--- src/rtl/branch_recovery_ctrl.sv ---
// Branch recovery sequencer: turns an execute-stage mispredict into a fetch redirect
// plus a multi-cycle flush, and queues predictor-training updates through a small FIFO.
module branch_recovery_ctrl #(
    parameter int ADDR_W       = 32,
    parameter int FLUSH_CYCLES = 2,
    parameter int UPD_DEPTH    = 4
) (
    input  logic              clk_i,
    input  logic              rstn_i,
    input  logic              exe_valid_i,
    input  logic              exe_is_branch_i,
    input  logic              exe_stall_i,
    input  logic [ADDR_W-1:0] exe_pc_i,
    input  logic              taken_i,
    input  logic [ADDR_W-1:0] target_i,
    input  logic              correct_pred_i,
    output logic              flush_o,
    output logic              redirect_valid_o,
    output logic [ADDR_W-1:0] redirect_pc_o,
    output logic              upd_valid_o,
    input  logic              upd_ready_i,
    output logic [ADDR_W-1:0] upd_pc_o,
    output logic              upd_taken_o,
    output logic [ADDR_W-1:0] upd_target_o,
    output logic              upd_drop_o,
    output logic [15:0]       mispred_cnt_o
);

    localparam int PTR_W = $clog2(UPD_DEPTH);

    typedef enum logic {
        IDLE  = 1'b0,
        FLUSH = 1'b1
    } state_t;

    typedef struct packed {
        logic [ADDR_W-1:0] pc;
        logic              taken;
        logic [ADDR_W-1:0] target;
    } upd_t;

    state_t            state_q, state_d;
    logic [3:0]        flush_cnt_q, flush_cnt_d;
    logic              res, mp;
    logic              redirect_valid_q;
    logic [ADDR_W-1:0] redirect_pc_q;
    logic [15:0]       mispred_cnt_q;

    upd_t              mem_q [UPD_DEPTH];
    logic [PTR_W:0]    wr_ptr_q, rd_ptr_q;
    logic              fifo_full, fifo_empty;
    logic              push_req, push_ok, pop;
    logic              drop_q;
    upd_t              head;

    // Anything arriving while flushing is wrong-path and must not be acted on.
    assign res = exe_valid_i & ~exe_stall_i & (state_q == IDLE);
    assign mp  = res & ~correct_pred_i;

    always_ff @(posedge clk_i) begin
        if (!rstn_i) begin
            state_q     <= IDLE;
            flush_cnt_q <= 4'd0;
        end else begin
            state_q     <= state_d;
            flush_cnt_q <= flush_cnt_d;
        end
    end

    // flush_cnt_q counts flush cycles already presented, starting at 1 in the first one.
    always_comb begin
        state_d     = state_q;
        flush_cnt_d = flush_cnt_q;
        case (state_q)
            IDLE: begin
                if (mp) begin
                    state_d     = FLUSH;
                    flush_cnt_d = 4'd1;
                end
            end
            FLUSH: begin
                if (flush_cnt_q < 4'(FLUSH_CYCLES)) begin
                    flush_cnt_d = flush_cnt_q + 4'd1;
                end else begin
                    state_d     = IDLE;
                    flush_cnt_d = 4'd0;
                end
            end
            default: begin
                state_d     = IDLE;
                flush_cnt_d = 4'd0;
            end
        endcase
    end

    assign flush_o = (state_q == FLUSH);

    always_ff @(posedge clk_i) begin
        if (!rstn_i) begin
            redirect_valid_q <= 1'b0;
            redirect_pc_q    <= '0;
            mispred_cnt_q    <= 16'd0;
        end else begin
            redirect_valid_q <= mp;
            if (mp) begin
                redirect_pc_q <= taken_i ? target_i : exe_pc_i + ADDR_W'(4);
                if (mispred_cnt_q != 16'hFFFF) begin
                    mispred_cnt_q <= mispred_cnt_q + 16'd1;
                end
            end
        end
    end

    assign redirect_valid_o = redirect_valid_q;
    assign redirect_pc_o    = redirect_pc_q;
    assign mispred_cnt_o    = mispred_cnt_q;

    // Update port handshake: an entry transfers on a cycle where upd_valid_o & upd_ready_i;
    // while upd_valid_o=1 and upd_ready_i=0 the head entry is held unchanged.
    assign fifo_empty = (wr_ptr_q == rd_ptr_q);
    assign fifo_full  = (wr_ptr_q[PTR_W] != rd_ptr_q[PTR_W]) &&
                        (wr_ptr_q[PTR_W-1:0] == rd_ptr_q[PTR_W-1:0]);
    assign push_req   = res & exe_is_branch_i;
    assign pop        = ~fifo_empty & upd_ready_i;
    // A full FIFO still takes a push when the head leaves in the same cycle.
    assign push_ok    = push_req & (~fifo_full | pop);

    always_ff @(posedge clk_i) begin
        if (!rstn_i) begin
            wr_ptr_q <= '0;
            rd_ptr_q <= '0;
            drop_q   <= 1'b0;
            for (int i = 0; i < UPD_DEPTH; i++) begin
                mem_q[i] <= '0;
            end
        end else begin
            drop_q <= push_req & fifo_full & ~pop;
            if (push_ok) begin
                mem_q[wr_ptr_q[PTR_W-1:0]] <= '{pc: exe_pc_i, taken: taken_i, target: target_i};
                wr_ptr_q <= wr_ptr_q + 1'b1;
            end
            if (pop) begin
                rd_ptr_q <= rd_ptr_q + 1'b1;
            end
        end
    end

    assign head         = mem_q[rd_ptr_q[PTR_W-1:0]];
    assign upd_valid_o  = ~fifo_empty;
    assign upd_pc_o     = head.pc;
    assign upd_taken_o  = head.taken;
    assign upd_target_o = head.target;
    assign upd_drop_o   = drop_q;

endmodule

--- config.mk ---
export PLATFORM = asap7
export DESIGN_NAME = branch_recovery_ctrl
export DESIGN_NICKNAME = d
export VERILOG_FILES = /design/src/rtl/branch_recovery_ctrl.sv
export SDC_FILE = /design/constraint.sdc
export NUM_CORES = 1
export LEC_CHECK = 0
export ABC_CLOCK_PERIOD_IN_PS = 570
export BUFFER_PORTS_ARGS = -buffer_cell BUFx4_ASAP7_75t_R
export CAP_MARGIN = 15
export CORE_UTILIZATION = 49
export CORNER = BC
export CTS_CLUSTER_SIZE = 24
export DETAILED_ROUTE_END_ITERATION = 6
export PLACE_DENSITY_LB_ADDON = 0.08
export SETUP_SLACK_MARGIN = 2.0
export SLEW_MARGIN = 20
export SYNTH_ARGS = -nofsm -noshare
export SYNTH_HDL_FRONTEND = slang
export SYNTH_SLANG_ARGS = --single-unit
--- constraint.sdc ---
# times in ps, capacitances in fF
create_clock -name clk_i -period 570 [get_ports clk_i]
set_input_delay 142.5 -clock clk_i [delete_from_list [all_inputs] [get_ports clk_i]]
set_output_delay 142.5 -clock clk_i [all_outputs]
set_load 0.5 [all_outputs]
# Word level (Yosys, flattened, before mapping)
# Memory sizes are Yosys's and may differ from the RTL's. A register that Yosys moved wholly into a read port is not among the register bits.
# Index checks and enable logic that the tools add are counted.
dict set report op_classes {
  add_sub_neg 5
  magnitude_cmp 1
  n_eq_ne 5
  muxes 16
  bitwise 15
  reduce_logical 3
}
# op n
set op_table {}
lappend op_table {{$mux W65} 1}
lappend op_table {{$reduce_or A65 Y1} 1}
lappend op_table {{$add A32 B3 Y32 const B} 1}
lappend op_table {{$mux W32} 1}
lappend op_table {{$add A16 B1 Y16 const B} 1}
lappend op_table {{$ne A16 B16 Y1 const B} 1}
lappend op_table {{$and A1 B1 Y1} 8}
lappend op_table {{$mux W4} 2}
lappend op_table {{$pmux W4 S2} 1}
lappend op_table {{$mux W1} 7}
lappend op_table {{$add A3 B1 Y3 const B} 2}
lappend op_table {{$mux W2} 3}
lappend op_table {{$not A1 Y1} 6}
lappend op_table {{$add A4 B1 Y4 const B} 1}
lappend op_table {{$lt A4 B2 Y1 const B} 1}
lappend op_table {{$eq A3 B3 Y1} 1}
lappend op_table {{$eq A2 B2 Y1} 1}
lappend op_table {{$ne A2 B2 Y1 const B} 1}
lappend op_table {{$pmux W1 S2} 1}
lappend op_table {{$reduce_and A2 Y1} 1}
lappend op_table {{$logic_and A1 B1 Y1} 1}
lappend op_table {{$ne A1 B1 Y1} 1}
lappend op_table {{$or A1 B1 Y1} 1}
dict set report word_totals {
  regBits 61
  ram_bits 260
  output_inout_bits 117
  elab_cells 54
  n_memories 1
}
# name depth word_bits read_ports rd_clocked_by_memory_dff write_ports line_no
set memory_table {}
lappend memory_table {mem_q 4 65 1 1 4 49} ;# upd_t mem_q [UPD_DEPTH];

# Longest topological paths before layout
# Gate-level depths: netlist (run 1).
dict set report logic_depth {
  word_depth 10
  ltp_mapped 8
  ltp_nobuf 5
}

# Worst setup path after synthesis (run 1)
# Ideal clock, no wire load.
dict set report synth_timing {
  path_type {input port to flip-flop}
  from {input exe_pc_i[6]}
  to {register redirect_pc_q[26] (netlist: redirect_pc_o[26])}
  arrival_ps 303.1
  required_ps 555.0
  path_slack_ps 251.8
  stages 7
  path_buffers 2
  path_cell_list {BUFx3 AND4x1 BUFx2 AND3x1 AND5x1 XOR2x2 OA21x2}
}
dict set report synth_between {
  elab_chain_cells 2
}
# element line_no
set synth_rtl {}
lappend synth_rtl {{start, declared} 13} ;# input logic [ADDR_W-1:0] exe_pc_i,
lappend synth_rtl {{$add A32 B3 Y32} 106} ;# redirect_pc_q <= taken_i ? target_i : exe_pc_i + ADDR_W'(4);
lappend synth_rtl {{$mux W32} 106}
lappend synth_rtl {{end signal, assigned} 106}
lappend synth_rtl {{end, declared} 46} ;# logic [ADDR_W-1:0] redirect_pc_q;
# No other way between the ends.
# A chain may end at the register's enable or synchronous reset.

==> results of run 1 <==
==> flip-flops by register name, indices dropped and copies added (netlist names), named ones only <==
register / count
flush_cnt_q: 2
flush_o: 1
mem_q: 260
mispred_cnt_o: 16
rd_ptr_q: 3
redirect_pc_o: 32
redirect_valid_o: 1
upd_drop_o: 1
wr_ptr_q: 3
==> final timing paths <==
kind	startpoint	end	slack (ps)	cells after the start
setup reg to reg	flush_o	mem_q[1][1]	237	6
setup / recovery	flip-flop	upd_target_o[29]	106	5
hold / removal	mispred_cnt_o[15]	mispred_cnt_o[15]	39	1
hold reg to reg	mispred_cnt_o[15]	mispred_cnt_o[15]	39	1
==> kinds of logic (layout without fill, tap and decap cells) <==
group | after synthesis | in the layout | share of synthesized area
AO/OA/AOI/OAI | 491 | 491 | 0.2194
XOR/XNOR | 40 | 40 | 0.02791
buffers and inverters | 448 | 524 | 0.1117
flip-flops | 321 | 321 | 0.4063
AND/OR/NAND/NOR | 605 | 605 | 0.2347
==> final cells by class <==
cell class,instances,area share
Timing Repair Buffer,211,0.08709
Sequential cell,321,0.3714
Inverter,282,0.04916
Clock inverter,1,0.001272
Multi-Input combinational cell,1136,0.4407
Tap cell,160,0.01851
Clock buffer,30,0.03186
==> layer usage <==
layer  up-vias  share of wire  track usage
M6           0              0            0
M4         159          0.098      0.02613
M3        1045           0.47       0.2343
M7           -              0            0
M5           0          0.027      0.01857
M2        9450           0.40       0.2927
M1        6502              -            -
==> per-stage QoR <==
step	hold slack [ps]	cell area [sq um]	setup WS, ps	instances
2_1_floorplan	37.06	230.4	251.8	1905
3_3_place_gp	39.19	243.4	117.3	2109
3_5_place_dp	39.06	243.4	111.9	2109
4_1_cts	39.68	251.8	109.7	2140
5_1_grt	42.74	252.1	98.66	2141
6_report	39.33	252.1	106.3	2141
==> synth_stat cells, types with 13 or more instances <==
cell type,number,area (sq um)
XOR2x2,18,2.887
INVx1,281,12.29
AO21x1,246,21.52
BUFx2,125,9.113
OR4x1,13,1.327
DFFHQNx1,321,93.60
OR3x1,22,1.925
OA211x2,134,15.63
XNOR2x2,21,3.368
AO22x1,47,6.167
OR2x2,68,5.949
BUFx3,30,2.624
AO32x1,22,2.566
AND4x1,22,2.245
AND3x1,247,21.61
NOR2x1,70,6.124
AND2x2,23,2.012
NAND2x1,124,10.85
OA21x2,27,2.756
==> critical path: cells and delay by family (launching register included) <==
kind / cells / cell delay [ps]
simple gates: 1 / 9
compound gates: 2 / 43
flops: 1 / 103
buf+inv: 2 / 57
==> power groups by stage <==
stage	Clock, mW	Sequential [mW]	Combinational, mW
after global routing	0.735	0.875	0.181
after global placement	0	0.905	0.172
final	0.706	0.876	0.173
after detailed placement	0	0.905	0.172
after CTS	0.711	0.877	0.173
after floorplan	0	0.902	0.113
==> cells in the final DEF (no fill, tap or decap), types with 23 or more instances in the layout <==
master,synthesis,final
NOR2x1,70,70
OA21x2,27,27
AND2x2,23,23
BUFx4,0,188
DFFHQNx1,321,319
OA211x2,134,134
AO22x1,47,47
OR2x2,68,68
AND3x1,247,246
INVx1,281,281
AO21x1,246,246
NAND2x1,124,124
==> results.md, run 1 <==
## Clock network
• 3 — CTS Buffer Depth
• done — clock tree from TritonCTS
• 0 — total of cells resized after clock tree synthesis
• 1 — CTS HTree Levels
• 0 — number of buffers inserted to repair setup after CTS
• 68 ps — worst-skew pair later-pin latency
• 321 — count of clock tree sinks
• 0 — number of buffers inserted for hold repair after clock tree synthesis
• BUFx8 — clock tree root driver cell
• 15 ps — Clock Pin Slew Worst Setup and Hold Paths
• 19 — total clock buffers created by CTS

## Drt
• 2.686 mm — routed wire length on M3
• 5.670 mm — Detailed Route WL
• 557 microns — M4 WL
• 416 — detailed router's first-iteration violation count
• 17160 — total via count after detailed routing
• 8.013 — detail-routed via count per cell
• 0 — Residual DRC
• 0 — number of routed nets with antenna violations
• 2.273 mm — routed length on M2
• 2.648 microns — WL per Instance
• 4 — Pre-Repair DR Iteration Count

## Pwr
• 0.099 — Comb power frac
• 0.4087 mW — reported net switching power
• 0.499 — share of total power in sequential cells
• 6965 nW/um^2 — power density cells
• 1.347 mW — total internal power
• 0.2328 — Sw Ratio
• 174.9 nW — leakage power figure
• 5.601 mV — largest voltage drop on the vdd net
• 0.402 — clock network fraction of design power
• 1.756 mW — power after layout

## Global route
• 0.1174 — global-route usage over all layers
• 170 — maximum number of pins on one net before global-route repair
• 15100 — vias in the first global route
• 8.441 mm — wire length of the first global-routing pass
• 0 — aggregate global routing overflow

## Die
• 80 — number of core rows
• 560.8 sq um — Die ar.
• 0.4925 — starting density of the core
• 23.68 microns — Die H
• 467.7 sq um — CORE AREA
• 23.68 microns — x dimension of the die
• 189 — I/O Pins

## Timing
• 222.5 ps — transition time at the pin with the least slew margin
• 0 — final hold violation count
• 0.8135 — period utilisation layout
• 463.7 ps — shortest period the worst path allows
• 2156 MHz — Highest Clock Rate
• 0 — final count of negative-setup-slack endpoints
• 6.214 ps — final clock skew
• false — RSZ-0062 raised after global routing
• 0 — Slew Limit Fails
• 0 ps — Total Neg Setup Slack
• 0.3047 — worst rel slew slack

## Finish
• 9.443% — Area Overhead vs Synth
• 2043 — # nets final
• 111.1 sq um — Multi-input gate area
• 0 — count of antenna diodes in the layout
• 0.5390 — Final Core Density
• 2543 — Filler Cells Inserted
• 93.65 sq um — sequential cell area
• 0.2741 — layout cell share with drive strength beyond 1

## Critical path
• 321 ps — WP data arrival
• 428 ps — required time at the worst-slack endpoint
• flip-flop to output pin — Crit Path Category
• flip-flop — Startpoint Class
• output pin — Setup crit end kind
• DFFHQNx3 — cell type of the slowest stage on the worst timing path
• 60 — critical-path maximum fanout
• BUFx6f -> NAND2x1 -> OA211x2 -> AO21x1 -> BUFx4 — worst-path cell chain
• 103 ps — crit-path max cell delay

## Synthesis
• 1905 — Gate Count Post-Synth
• 321 — flops & latches, synth
• 1 — warning count from the yosys run
• 1977 — nets in the synthesized netlist
• 0.1209 sq um — synthesized area per cell
• 230.4 sq um — netlist area before placement
• 0 — share of flip-flops with an asynchronous set or reset after synthesis
• 0.4063 — sequential cell area fraction in the yosys report
• 31 — number of library cell types mapped by synthesis
• DFFHQNx1 — Primary FF master, synth

## Job
• 0 — Max-Cap Viols

## Hold path
• flip-flop to flip-flop — kind of path behind the tightest hold check

## Placed design
• 0.5662 — Final GP Congestion
• 3.597 mm — HPWL after detailed placement
• 188 — port bufs

## Run status
• completed — run status

Power figures use the tool's default switching activity.
==> run 2: changes to the inputs <==
Settings changed: ABC_CLOCK_PERIOD_IN_PS 570 to 440.
Clock period 570 ps to 440 ps, I/O delays scaled along.
==> run 2 against run 1 <==
Compared with the run above:
- design area up 0.12%
- hold slack better by 0.66 ps
- clock power rose by 25%
- power rose by 28%
- setup slack got worse by 73 ps
- critical path depth shrank 1
- non-clock buffer count rose by 10
- register-to-register slack got worse by 92 ps
- wire length rose by 1.9%
==> results.md, run 2 (same netlist as run 1, synthesis figures left out) <==
## Timing
• 0.9234 — period utilisation layout
• false — RSZ-0062 raised after global routing
• 0 — final hold violation count
• 0 — Slew Limit Fails
• 0 ps — Total Neg Setup Slack
• 406.3 ps — shortest period the worst path allows
• 205.1 ps — transition time at the pin with the least slew margin
• 7.511 ps — final clock skew
• 2461 MHz — Highest Clock Rate
• 0.3592 — worst rel slew slack
• 0 — final count of negative-setup-slack endpoints

## Die
• 467.7 sq um — CORE AREA
• 560.8 sq um — Die ar.
• 23.68 microns — Die H
• 0.4925 — starting density of the core
• 189 — I/O Pins
• 80 — number of core rows
• 23.68 microns — x dimension of the die

## Pwr
• 0.2356 — Sw Ratio
• 8882 nW/um^2 — power density cells
• 0.506 — share of total power in sequential cells
• 4.887 mV — largest voltage drop on the vdd net
• 1.713 mW — total internal power
• 0.393 — clock network fraction of design power
• 0.5282 mW — reported net switching power
• 175.5 nW — leakage power figure
• 0.102 — Comb power frac

## Finish
• 0.5397 — Final Core Density
• 0.2777 — layout cell share with drive strength beyond 1
• 2052 — # nets final
• mem_q — largest register by flop count
• DFFHQNx1 (319), INVx1 (281), AND3x1 (246), AO21x1 (246), BUFx4 (188) — top library cells by usage in the layout, fill and taps aside
• 0 — count of antenna diodes in the layout
• 260 — max reg flops
• DFFHQNx1 — most common library cell in the layout ignoring fill and taps
• 9.570% — Area Overhead vs Synth

## Drt
• 0 — Residual DRC
• 2.685 microns — WL per Instance
• 4 — Pre-Repair DR Iteration Count
• 17410 — total via count after detailed routing
• 435 — detailed router's first-iteration violation count
• 8.093 — detail-routed via count per cell
• 0 — number of routed nets with antenna violations
• 5.776 mm — Detailed Route WL

## Clock network
• 69 ps — worst-skew pair later-pin latency
• 0 — total of cells resized after clock tree synthesis
• 3 — CTS Buffer Depth
• BUFx8 — clock tree root driver cell
• done — clock tree from TritonCTS
• 18 — total clock buffers created by CTS
• 0 — number of buffers inserted for hold repair after clock tree synthesis
• 13 ps — Clock Pin Slew Worst Setup and Hold Paths
• 321 — count of clock tree sinks
• 0 — number of buffers inserted to repair setup after CTS
• 1 — CTS HTree Levels

## Critical path
• 330 ps — required time at the worst-slack endpoint
• 296 ps — WP data arrival
• 38 — critical-path maximum fanout
• output pin — Setup crit end kind
• 6 — worst r2r path cells
• flip-flop — Startpoint Class
• flip-flop to output pin — Crit Path Category

## Placed design
• 188 — port bufs
• 3.676 mm — HPWL after detailed placement
• 0.5739 — Final GP Congestion

## Hold path
• flip-flop to flip-flop — kind of path behind the tightest hold check
• 1 — number of cells on the worst hold path

## Global route
• 0.1195 — global-route usage over all layers
• 8.538 mm — wire length of the first global-routing pass
• 154 — maximum number of pins on one net before global-route repair
• 0 — aggregate global routing overflow
• 15220 — vias in the first global route

## Run status
• completed — run status

## Job
• 0 — Max-Cap Viols

[run 2: worst paths after layout]
kind / startpoint / end / slack, ps
max: flip-flop / upd_target_o[31] / 34
min: mispred_cnt_o[15] / mispred_cnt_o[15] / 40
max reg2reg: wr_ptr_q[1] / mem_q[2][30] / 144
min reg2reg: mispred_cnt_o[15] / mispred_cnt_o[15] / 40
[run 2: power by group through the flow]
stage | clock network, mW | logic [mW] | registers [mW]
2_1_floorplan | 0 | 0.146 | 1.17
3_3_place_gp | 0 | 0.226 | 1.17
3_5_place_dp | 0 | 0.226 | 1.17
4_1_cts | 0.885 | 0.227 | 1.14
5_1_grt | 0.913 | 0.238 | 1.13
6_report | 0.880 | 0.228 | 1.13
[run 2: stage by stage]
stage          hold WS (ps)  std cells  setup slack [ps]  instance area [sq um]  total power [mW]
6_report              39.99       2151             33.69                  252.4             2.242
5_1_grt               41.49       2151             24.88                  252.4             2.284
4_1_cts               39.72       2150             34.93                  252.1             2.247
3_5_place_dp          39.04       2119             63.43                  244.4             1.397
3_3_place_gp          39.23       2119             65.12                  244.4             1.397
2_1_floorplan         37.06       1905             154.3                  230.4             1.315
[run 2: layout make-up]
class / count / area, sq um
tap: 160 / 4.666
multi-input combinational: 1136 / 111.1
sequential: 321 / 93.65
clock buffer: 31 / 7.713
fill: 2463 / 215.3
inverter: 282 / 12.39
timing repair buffer: 221 / 22.89
[run 2: metal layers]
layer / up-vias / routed length (microns) / GRT usage
M7: - / 0 / 0
M6: 0 / 0 / 0
M5: 0 / 153 / 0.01885
M4: 152 / 575 / 0.02710
M3: 1094 / 2771 / 0.2429
M2: 9640 / 2275 / 0.2919
M1: 6522 / - / -
[run 2: worst max-delay path, stage by stage (launching register included)]
cell and delay [ps]:
DFFHQNx3 89, BUFx6f 39, OA211x2 35, AO21x1 19, BUFx4 20
==> run 3: changes to the inputs <==
Settings changed: CORE_UTILIZATION 49 to 60, SETUP_SLACK_MARGIN 2.0 to unset.
==> run 3 against run 2 <==
Compared with the run above:
- global-route usage rose by 1.8 points
- register-to-register slack gained 14 ps
- clock-buffer cell count rose by 37
- critical path depth unchanged
- fmax down 1.7%
- hold slack worse by 0.23 ps
- largest cell class unchanged
==> results.md, run 3 (same netlist as run 1, synthesis figures left out) <==
## Drt
• 1.946 mm — routed length on M2
• 4 — Pre-Repair DR Iteration Count
• M6 — top layer in use
• 5.403 mm — Detailed Route WL
• 640 microns — M4 WL
• 2.660 mm — routed wire length on M3
• 7.979 — detail-routed via count per cell
• 0 — Residual DRC
• 2.486 microns — WL per Instance
• 0 — number of routed nets with antenna violations
• 17340 — total via count after detailed routing
• 493 — detailed router's first-iteration violation count

## Timing
• 250.3 ps — transition time at the pin with the least slew margin
• 26.52 ps — Setup WS post-layout
• 5.766 ps — final clock skew
• 0 — Slew Limit Fails
• 0 — final hold violation count
• false — RSZ-0062 raised after global routing
• 0.9397 — period utilisation layout
• 0.2177 — worst rel slew slack
• 0 — final count of negative-setup-slack endpoints
• 0 ps — Total Neg Setup Slack
• 2419 MHz — Highest Clock Rate
• 413.5 ps — shortest period the worst path allows

## Critical path
• flip-flop to output pin — Crit Path Category
• 36 — critical-path maximum fanout
• output pin — Setup crit end kind
• flip-flop — Startpoint Class
• 303 ps — WP data arrival
• 330 ps — required time at the worst-slack endpoint

## Global route
• 8.161 mm — wire length of the first global-routing pass
• 136 — maximum number of pins on one net before global-route repair
• 0.1370 — global-route usage over all layers
• 15480 — vias in the first global route
• 0 — aggregate global routing overflow

## Finish
• 2173 — number of standard cells in the final layout excluding fillers
• DFFHQNx1 — most common library cell in the layout ignoring fill and taps
• 10.31% — Area Overhead vs Synth
• 260 — max reg flops
• DFFHQNx1 (319), INVx1 (281), AND3x1 (246), AO21x1 (246), BUFx4 (193) — top library cells by usage in the layout, fill and taps aside
• 0.2908 — layout cell share with drive strength beyond 1
• 0 — count of antenna diodes in the layout
• 2073 — # nets final
• mem_q — largest register by flop count

## Clock network
• done — clock tree from TritonCTS
• 38 — total clock buffers created by CTS
• BUFx4 — clock tree root driver cell
• 0 — number of buffers inserted for hold repair after clock tree synthesis
• 3 — CTS Buffer Depth
• 73 ps — worst-skew pair later-pin latency
• 0 — number of buffers inserted to repair setup after CTS
• 0 — total of cells resized after clock tree synthesis
• 12 ps — Clock Pin Slew Worst Setup and Hold Paths
• 321 — count of clock tree sinks
• 2 — CTS HTree Levels

## Pwr
• 0.098 — Comb power frac
• 0.406 — clock network fraction of design power
• 1.767 mW — total internal power
• 176.6 nW — leakage power figure
• 0.2297 — Sw Ratio
• 2.294 mW — power after layout
• 0.5270 mW — reported net switching power
• 2.905 mV — largest voltage drop on the vdd net
• 0.496 — share of total power in sequential cells
• 9027 nW/um^2 — power density cells

## Die
• 0.6062 — starting density of the core
• 189 — I/O Pins
• 380.0 sq um — CORE AREA
• 72 — number of core rows
• 21.59 microns — Die H
• 466.3 sq um — Die ar.
• 21.59 microns — x dimension of the die

## Run status
• completed — run status

## Hold path
• flip-flop to flip-flop — kind of path behind the tightest hold check

## Placed design
• 0.5780 — Final GP Congestion
• 80.54 ps — Worst Setup Slack post-DPL
• 2104 — Cells after DPL
• 188 — port bufs
• 3.476 mm — HPWL after detailed placement

## Job
• 0 — Max-Cap Viols

run 3: cell count changes in the layout (fill, tap and decap cells not counted), sizes merged:
cell	previous run	this run
BUF	252	290
run 3: routing by layer:
layer | GRT usage | vias to the layer above
M5 | 0.02525 | 2
M2 | 0.3270 | 9373
M4 | 0.03195 | 170
M6 | 0 | 0
M1 | - | 6580
M3 | 0.2819 | 1214
M7 | 0 | -
run 3: final cells by class:
cell class | instances | area, sq um
inverters | 282 | 12.39
well taps | 144 | 4.199
multi-input cells | 1136 | 111.1
repair buffers | 222 | 23.09
fillers | 2105 | 125.9
flip-flops and latches | 321 | 93.65
clock buffers | 68 | 9.696
run 3: worst paths after layout:
kind                     start                 to  slack (ps)  depth (start not counted)
max                  flip-flop   upd_target_o[17]          27                          4
min          mispred_cnt_o[15]  mispred_cnt_o[15]          40                          1
min reg2reg  mispred_cnt_o[15]  mispred_cnt_o[15]          40                          1
max reg2reg        wr_ptr_q[1]       mem_q[2][27]         158                          6
run 3: per-stage QoR:
step	utilization	hold WS [ps]	area, sq um
3_5_place_dp	0.6423	39.04	244.1
3_3_place_gp	0.6423	38.32	244.1
5_1_grt	0.6687	41.52	254.1
4_1_cts	0.6679	39.70	253.8
2_1_floorplan	-	37.06	230.4
6_report	0.6687	39.76	254.1
run 3: worst max-delay path, stage by stage (launching register included):
cell      delay, ps
DFFHQNx3         88
BUFx3            49
OA211x2          37
AO21x1           16
BUFx4            19
run 3: power groups by stage:
stage | Sequential, mW | Clock [mW] | Combinational [mW]
6_report | 1.14 | 0.932 | 0.225
5_1_grt | 1.14 | 0.969 | 0.234
4_1_cts | 1.14 | 0.933 | 0.223
3_5_place_dp | 1.17 | 0 | 0.222
3_3_place_gp | 1.17 | 0 | 0.221
2_1_floorplan | 1.17 | 0 | 0.146
